### config.mk
export PLATFORM = asap7
export DESIGN_NAME = move_objects
export DESIGN_NICKNAME = d
export VERILOG_FILES = /design/src/rtl/move_objects.sv
export SDC_FILE = /design/constraint.sdc
export NUM_CORES = 2
export LEC_CHECK = 0
export BUFFER_PORTS_ARGS = -buffer_cell BUFx2_ASAP7_75t_R
export CAP_MARGIN = 30
export CORE_AREA = 1 1 28.5 56.1
export CORNER = TC
export CTS_BUF_LIST = BUFx8_ASAP7_75t_R BUFx16f_ASAP7_75t_R
export CTS_CLUSTER_SIZE = 8
export DETAILED_ROUTE_END_ITERATION = 6
export DIE_AREA = 0 0 29.5 57.1
export GPL_ROUTABILITY_DRIVEN = 1
export SLEW_MARGIN = 10
export SYNTH_ARGS = -nofsm -noshare
export SYNTH_HDL_FRONTEND = slang
export SYNTH_SLANG_ARGS = --single-unit
### constraint.sdc
# times in ps, capacitances in fF
create_clock -name clk -period 810 [get_ports clk]
set_input_delay 81 -clock clk [delete_from_list [all_inputs] [get_ports clk]]
set_output_delay 81 -clock clk [all_outputs]
set_load 2 [all_outputs]
### src/rtl/move_objects.sv
// move_objects: position/velocity store for NUM_OBJ screen objects.
// A single shared adder/wrap datapath is time-multiplexed over all slots once
// per update tick. Objects are created through a valid/ready spawn port and
// removed through a kill port. A registered read port serves the drawing logic.
module move_objects #(
    parameter  int WIDTH       = 640,
    parameter  int HEIGHT      = 480,
    parameter  int NUM_OBJ     = 8,
    parameter  int XY_FRACTION = 16,
    parameter  int SPEED_W     = 20,
    parameter  int DIVIDER     = 125_000,
    localparam int X_W         = $clog2(WIDTH),
    localparam int Y_W         = $clog2(HEIGHT),
    localparam int IDX_W       = (NUM_OBJ > 1) ? $clog2(NUM_OBJ) : 1
) (
    input  logic                      clk,
    input  logic                      resetN,
    input  logic                      spawn_valid,
    output logic                      spawn_ready,
    input  logic [X_W-1:0]            spawn_x,
    input  logic [Y_W-1:0]            spawn_y,
    input  logic signed [SPEED_W-1:0] spawn_vx,
    input  logic signed [SPEED_W-1:0] spawn_vy,
    output logic [IDX_W-1:0]          spawn_idx,
    input  logic                      kill_valid,
    input  logic [IDX_W-1:0]          kill_idx,
    input  logic [IDX_W-1:0]          rd_idx,
    output logic [X_W-1:0]            rd_x,
    output logic [Y_W-1:0]            rd_y,
    output logic                      rd_active,
    output logic [NUM_OBJ-1:0]        active_mask,
    output logic                      frame_done
);

    localparam int XP_W  = X_W + XY_FRACTION;
    localparam int YP_W  = Y_W + XY_FRACTION;
    localparam int XT_W  = XP_W + 2;
    localparam int YT_W  = YP_W + 2;
    localparam int CNT_W = $clog2(DIVIDER);

    // Span constants live in position width: when the screen size is a power
    // of two the span truncates to zero and the modular add wraps by itself.
    localparam logic [XP_W-1:0] X_SPAN = XP_W'(WIDTH) << XY_FRACTION;
    localparam logic [YP_W-1:0] Y_SPAN = YP_W'(HEIGHT) << XY_FRACTION;
    localparam logic [X_W:0]    X_LIM  = (X_W + 1)'(WIDTH);
    localparam logic [Y_W:0]    Y_LIM  = (Y_W + 1)'(HEIGHT);

    typedef enum logic [1:0] {
        IDLE,
        SWEEP,
        DONE
    } state_t;

    state_t                    state;
    logic [IDX_W-1:0]          slot;
    logic [CNT_W-1:0]          tick_cnt;
    logic                      tick;
    logic [NUM_OBJ-1:0]        active;
    logic [XP_W-1:0]           pos_x [NUM_OBJ];
    logic [YP_W-1:0]           pos_y [NUM_OBJ];
    logic signed [SPEED_W-1:0] vel_x [NUM_OBJ];
    logic signed [SPEED_W-1:0] vel_y [NUM_OBJ];

    logic [XT_W-1:0]           sum_x;
    logic [YT_W-1:0]           sum_y;
    logic [XP_W-1:0]           next_x;
    logic [YP_W-1:0]           next_y;

    assign tick        = (tick_cnt == CNT_W'(DIVIDER - 1));
    assign spawn_ready = ~&active;
    assign active_mask = active;

    // Free-running update-tick divider.
    always_ff @(posedge clk or negedge resetN) begin
        if (!resetN) begin
            tick_cnt <= '0;
        end else if (tick) begin
            tick_cnt <= '0;
        end else begin
            tick_cnt <= tick_cnt + 1'b1;
        end
    end

    // Shared datapath: advance the swept slot by its velocity and wrap once.
    always_comb begin
        sum_x = {2'b00, pos_x[slot]}
              + {{(XT_W - SPEED_W){vel_x[slot][SPEED_W-1]}}, vel_x[slot]};
        sum_y = {2'b00, pos_y[slot]}
              + {{(YT_W - SPEED_W){vel_y[slot][SPEED_W-1]}}, vel_y[slot]};
        if (sum_x[XT_W-1]) begin
            next_x = sum_x[XP_W-1:0] + X_SPAN;
        end else if (sum_x[XT_W-2:XY_FRACTION] >= X_LIM) begin
            next_x = sum_x[XP_W-1:0] - X_SPAN;
        end else begin
            next_x = sum_x[XP_W-1:0];
        end
        if (sum_y[YT_W-1]) begin
            next_y = sum_y[YP_W-1:0] + Y_SPAN;
        end else if (sum_y[YT_W-2:XY_FRACTION] >= Y_LIM) begin
            next_y = sum_y[YP_W-1:0] - Y_SPAN;
        end else begin
            next_y = sum_y[YP_W-1:0];
        end
    end

    // Lowest free slot, taken from the registered (pre-kill) mask.
    always_comb begin
        spawn_idx = '0;
        for (int unsigned i = NUM_OBJ; i > 0; i--) begin
            if (!active[i-1]) begin
                spawn_idx = IDX_W'(i - 1);
            end
        end
    end

    // Sweep FSM plus slot store; kill is applied before spawn so a spawn into
    // an already-inactive slot named by kill_idx still takes effect.
    always_ff @(posedge clk or negedge resetN) begin
        if (!resetN) begin
            state      <= IDLE;
            slot       <= '0;
            frame_done <= 1'b0;
            active     <= '0;
            for (int unsigned i = 0; i < NUM_OBJ; i++) begin
                pos_x[i] <= '0;
                pos_y[i] <= '0;
                vel_x[i] <= '0;
                vel_y[i] <= '0;
            end
        end else begin
            frame_done <= 1'b0;
            case (state)
                IDLE: begin
                    if (tick) begin
                        state <= SWEEP;
                        slot  <= '0;
                    end
                end
                SWEEP: begin
                    if (active[slot]) begin
                        pos_x[slot] <= next_x;
                        pos_y[slot] <= next_y;
                    end
                    if (slot == IDX_W'(NUM_OBJ - 1)) begin
                        state      <= DONE;
                        frame_done <= 1'b1;
                    end else begin
                        slot <= slot + 1'b1;
                    end
                end
                DONE: begin
                    state <= IDLE;
                end
                default: begin
                    state <= IDLE;
                end
            endcase
            if (kill_valid) begin
                active[kill_idx] <= 1'b0;
            end
            if (spawn_valid && spawn_ready) begin
                active[spawn_idx] <= 1'b1;
                pos_x[spawn_idx]  <= {spawn_x, {XY_FRACTION{1'b0}}};
                pos_y[spawn_idx]  <= {spawn_y, {XY_FRACTION{1'b0}}};
                vel_x[spawn_idx]  <= spawn_vx;
                vel_y[spawn_idx]  <= spawn_vy;
            end
        end
    end

    // Registered read port for the drawing logic.
    always_ff @(posedge clk or negedge resetN) begin
        if (!resetN) begin
            rd_x      <= '0;
            rd_y      <= '0;
            rd_active <= 1'b0;
        end else begin
            rd_x      <= pos_x[rd_idx][XP_W-1:XY_FRACTION];
            rd_y      <= pos_y[rd_idx][YP_W-1:XY_FRACTION];
            rd_active <= active[rd_idx];
        end
    end

endmodule

Word level (Yosys, flattened, before mapping) --
Index checks and enable logic that the tools add are counted.
Word-level totals: register bits after elaboration 779, bits of input ports 69, output and inout port bits 33, word-level logic and storage cells 155
Cells by class: add/subtract/negate cells 8, order comparisons 13, equality and inequality tests 6, multiplexer cells 71, bitwise operators 6, reductions and logical operators 11
Operators with widths (count):
- 2-to-1 mux 208 bit | 3
- 2-to-1 mux 200 bit | 3
- bitwise mux 208 bit | 2
- bitwise mux 200 bit | 2
- bitwise mux 160 bit | 2
- 2-to-1 mux 26 bit | 8
- 2-to-1 mux 25 bit | 8
- binary-select mux 26 bit (select 3 bit) | 2
- demux 26 bit (select 3 bit) | 2
- binary-select mux 25 bit (select 3 bit) | 2
- demux 25 bit (select 3 bit) | 2
- binary-select mux 20 bit (select 3 bit) | 2
- 2-to-1 mux 20 bit | 5
- demux 20 bit (select 3 bit) | 1
- 2-to-1 mux 3 bit | 10
- adder 27 x 20 -> 28 bit | 1
- adder 26 x 20 -> 27 bit | 1
- adder 26 bit (second input constant) | 1
- subtractor 26 bit (second input constant) | 1
- adder 25 bit (second input constant) | 1
- subtractor 25 bit (second input constant) | 1
- adder 17 x 1 -> 17 bit (second input constant) | 1
- equality test 17 bit (second input constant) | 1
- 2-to-1 mux 17 bit | 1
- other kinds (28) | 52

Logic depth before layout (Yosys ltp) --
word-level depth 15, gate-level depth with buffers 20, depth with buffers taken out 16

Worst setup path after synthesis --
Ideal clock, no wire load.
path kind register to register, from reg slot[1], to reg pos_y[46] (netlist bit), data arrival time 636.2 ps, data required time 801.5 ps, setup slack 165.2 ps, cell stages (with the launch flop) 20, path buffers 5, path through DFFASRHQNx1 -> BUFx3 -> NOR2x1 -> BUFx3 -> BUFx2 -> BUFx2 -> AOI221x1 -> INVx1 -> FAx1 -> AO32x1 -> AO31x2 -> AO32x1 -> NAND3x1 -> AND3x1 -> OAI21x1 -> AO211x2 -> OR5x1 -> BUFx3 -> OA211x2 -> OA22x2
Between the ends: word-level cells in the longest chain between the ends 13, elaborated cells between the ends (all ways) 25
Ends and longest elaborated chain:
- start: declaration | line 55 | logic [IDX_W-1:0] slot;
- start signal: assignment | line 148 | slot <= slot + 1'b1;
- inverter 3 -> 4 bit (implied by the code) | line 88, 89, 142
- binary-select mux 25 bit (select 3 bit) / binary-select mux 20 bit (select 3 bit) (equally long branches) | line 88, 89
- 2-to-1 mux 25 bit (implied by the code) / 2-to-1 mux 20 bit (equally long branches) (2 in series) | line 88, 89
- adder 26 x 20 -> 27 bit | line 89 | + {{(YT_W - SPEED_W){vel_y[slot][SPEED_W-1]}}, vel_y[slot]};
- subtractor 25 bit / >= comparator 10 x 9 -> 1 bit (equally long branches) | line 100, 99
- 2-to-1 mux 25 bit | line 99 | end else if (sum_y[YT_W-2:XY_FRACTION] >= Y_LIM) begin
- 2-to-1 mux 25 bit | line 97 | if (sum_y[YT_W-1]) begin
- bitwise mux 200 bit | line 142 | pos_y[slot] <= next_y;
- 2-to-1 mux 200 bit * | line 140 | if (active[slot]) begin
- 2-to-1 mux 200 bit * | line 132 | case (state)
- bitwise mux 200 bit | line 164 | pos_y[spawn_idx] <= {spawn_y, {XY_FRACTION{1'b0}}};
- 2-to-1 mux 200 bit * | line 161 | if (spawn_valid && spawn_ready) begin
- end signal: indexed assignment | line 142
- end signal: indexed assignment | line 164
- end: declaration | line 60 | logic [YP_W-1:0] pos_y [NUM_OBJ];
Every way passes the cells marked *; elsewhere a longest branch is shown, timed or not. The select of a mux whose other input is x is not followed. A chain may end at the register's enable or synchronous reset.

Final worst setup path --
from reg slot[0], to reg pos_y[46] (netlist bit)
Same word-level chain as after synthesis.

==> impl_metrics.env <==
export IMPL_status="finished clean"
export IMPL_die_w_um=29.5
export IMPL_worstHoldPathType="input pin to register"
export IMPL_cts_hold_buf=28
export IMPL_worst_setup_path_end_kind="register"
export IMPL_placementRows=203
export IMPL_relSlewSlack_pct=16.6
export IMPL_drc=0
export IMPL_drtIter0Drc=1388
export IMPL_synth_warnings=1
export IMPL_avgSynthCellArea_um2=0.142
export IMPL_hpwl_um=13600
export IMPL_p_leak_nw=573
export IMPL_setup_tns_final_ps=0
export IMPL_slew_viol_final=0
export IMPL_grt_max_degree=116
export IMPL_post_cts_resized=0
export IMPL_holdPathEnd="vel_y[83]$_DFFE_PN0P_"
export IMPL_crit_top_cell="AO221x1"
export IMPL_synth_most_common_cell="DFFASRHQNx1"
export IMPL_grt_usage_pct=14.7
export IMPL_yosys_cell_types_count=49
export IMPL_start_util_pct=44.9
export IMPL_drt_wl_total_um=21100
export IMPL_drt_first_pass_iters=6
export IMPL_finalSetupViolations=0
export IMPL_critPathRequiredTime_ps=891
export IMPL_dp_cells=5903
export IMPL_rr_startpoint="slot[0]$_DFFE_PN0P_"
export IMPL_timing_rr_end="pos_y[46]$_DFF_PN0_"
export IMPL_ant_nets=0
export IMPL_cts_buffers=107
export IMPL_cts_tree="built"
export IMPL_cts_htree_levels=3
export IMPL_maxCapViolCount=0
export IMPL_power_density_mw_per_mm2=7030
export IMPL_min_period_ps=783
export IMPL_diodes=0
export IMPL_fmax_mhz=1280
export IMPL_min_from="spawn_vy[3]"
export IMPL_min_period_over_period_pct=96.7
export IMPL_die_area_mm2=0.00168
export IMPL_rr_worst_depth=15
export IMPL_worstSkewPairLatency_ps=103
export IMPL_yosys_top_cells_area="DFFASRHQNx1 44%, OA211x2 9.0%, AO21x1 8.8%"
export IMPL_core_mm2=0.00150
export IMPL_io_pins=102
export IMPL_clk_pin_slew_worst_paths_ps=11
export IMPL_setup_worst_path_class="register to register"
export IMPL_grt_overflow=0
export IMPL_vias_per_cell=8.56
export IMPL_area_growth_pct=12.1
export IMPL_grt_pass1_vias=44800
export IMPL_cts_buffer_depth=3
export IMPL_route_detailed_wl_per_inst_um=3.49
export IMPL_port_buffer_count=101
export IMPL_seq_area_frac_synth_pct=43.8
export IMPL_synth_area_um2=675
export IMPL_critPathMaxStageDelay_ps=79
export IMPL_crit_chain="BUFx10, BUFx10, AND2x2, AO21x1, AO221x1, AOI221x1, XOR2x2, OA211x2, OR3x1, AO221x1, AO21x1, AO221x1, OR5x1, OA211x2, OA22x2"
export IMPL_cp_start_kind="register"
export IMPL_wl_m4_um=1990
export IMPL_clockRootBuffer="BUFx16f"
export IMPL_ir_worst_vdd_uv=3600
export IMPL_crit_slowest_cell="DFFASRHQNx1"
export IMPL_m2_length_um=6580
export IMPL_ys_async_sr_fraction_pct=100
export IMPL_routed_wl_m3_um=11900
export IMPL_worstMarginPinSlew_ps=267
export IMPL_critPathArrivalTime_ps=864
export IMPL_drive_gt1_share_pct=29.7
export IMPL_clock_sinks=779
export IMPL_globalplace_congestion=0.620
export IMPL_final_cells=6048
export IMPL_yosysTopAreaCell="DFFASRHQNx1"
export IMPL_ff2ff_setup_slack_ps=27
export IMPL_post_cts_setup_buffer_count=0
export IMPL_via_count=51800
export IMPL_worst_path_max_fanout=72
export IMPL_die_y_um=57.1
export IMPL_synth_commonest_cells="779 x DFFASRHQNx1, 682 x AO21x1, 518 x OA211x2, 491 x NAND2x1, 352 x AND2x2"
export IMPL_hold_viol_final=0
export IMPL_syn_inst=4765
export IMPL_synth_top_area_share_pct=43.8
export IMPL_synth_seq_cells=779
export IMPL_fin_nets=5605
export IMPL_rsz0062_at_grt="false"
export IMPL_grt_pass1_wl_um=29700
export IMPL_skew_ps=18.5
export IMPL_synth_flop_cell="DFFASRHQNx1"
export IMPL_min_path_cells=2
critical path: cells and delay by family (launching register included):
family | cells | cell delay (ps)
AO/OA/AOI/OAI | 9 | 321
AND/OR/NAND/NOR | 3 | 151
buffers and inverters | 2 | 103
flip-flops | 1 | 79
XOR/XNOR | 1 | 42
state kept, by name, indices dropped and copies added (netlist names):
name	flops
rd_y	9
frame_done	1
pos_x	208
state	2
active_mask	8
pos_y	200
slot	3
vel_y	160
rd_active	1
vel_x	160
rd_x	10
tick_cnt	17
per-stage QoR:
step	instance area, um2	setup slack [ps]	power (W)	util, %	hold WS (ps)
floorplan	709	165	0.00348	-	55.1
global placement	716	73.5	0.00383	47.6	57.0
detailed placement	716	69.7	0.00384	47.6	57.7
CTS	755	54.0	0.00530	50.2	0.208
global route	756	27.4	0.00546	50.3	9.55
finish	756	27.0	0.00532	50.3	16.7
placed cells by master, fill, tap and decap left out, types with 30 or more instances in the layout:
| cell | instances |
|---|---|
| NOR2x1 | 290 |
| AOI21x1 | 44 |
| BUFx3 | 92 |
| OA211x2 | 518 |
| AND2x2 | 352 |
| BUFx16f | 109 |
| AO221x1 | 58 |
| AOI211x1 | 30 |
| OR2x2 | 87 |
| NAND2x1 | 491 |
| OR4x1 | 39 |
| XNOR2x2 | 41 |
| AO21x1 | 680 |
| AND4x1 | 30 |
| OA21x2 | 121 |
| XOR2x2 | 60 |
| OR3x1 | 69 |
| BUFx6f | 38 |
| INVx1 | 314 |
| DFFASRHQNx1 | 779 |
| OAI21x1 | 45 |
| BUFx2 | 127 |
| AND3x1 | 122 |
| TIEHIx1 | 779 |
area by class of cell:
cell class | instances | area [um2]
Tie cell | 779 | 34.1
Tap cell | 508 | 14.8
Clock inverter | 6 | 2.16
Fill cell | 7908 | 747
Clock buffer | 109 | 35.0
Sequential cell | 779 | 295
Timing Repair Buffer | 266 | 25.1
Inverter | 317 | 14.0
Multi-Input combinational cell | 3284 | 336
per-layer routing:
metal / part of all wire (%) / GRT usage, %
M6: 0.0095 / 0
M7: 0.014 / 0
M5: 2.9 / 3.10
M3: 56 / 34.8
M2: 31 / 30.2
M4: 9.4 / 2.46
cells by family after synthesis:
| logic type | Yosys count | share of synthesized area (%) |
|---|---|---|
| other | 1 | 0.00648 |
| AOI/OAI and AO/OA | 1658 | 27.1 |
| and+or+nand+nor | 1505 | 19.9 |
| buffers and inverters | 701 | 6.43 |
| xor gates and xnor gates | 101 | 2.40 |
| DFF | 779 | 43.8 |
| adders and majority gates | 20 | 0.411 |
worst max path at each step:
stage,from,to,slack [ps],cells past startpoint
floorplan,slot[1]$_DFFE_PN0P_,pos_y[46]$_DFF_PN0_,165,19
finish,slot[0]$_DFFE_PN0P_,pos_y[46]$_DFF_PN0_,27,15
detailed placement,slot[1]$_DFFE_PN0P_,pos_y[71]$_DFF_PN0_,70,15
CTS,slot[1]$_DFFE_PN0P_,pos_y[71]$_DFF_PN0_,54,15
global placement,slot[1]$_DFFE_PN0P_,pos_y[71]$_DFF_PN0_,73,15
global route,slot[0]$_DFFE_PN0P_,pos_y[46]$_DFF_PN0_,27,15
power breakdown:
group | internal [W] | switching, W | total (W)
Sequential | 0.00144 | 0.000256 | 0.00169
Clock | 0.000924 | 0.000530 | 0.00145
Combinational | 0.00104 | 0.00113 | 0.00217
(Power assumes the default switching activity.)
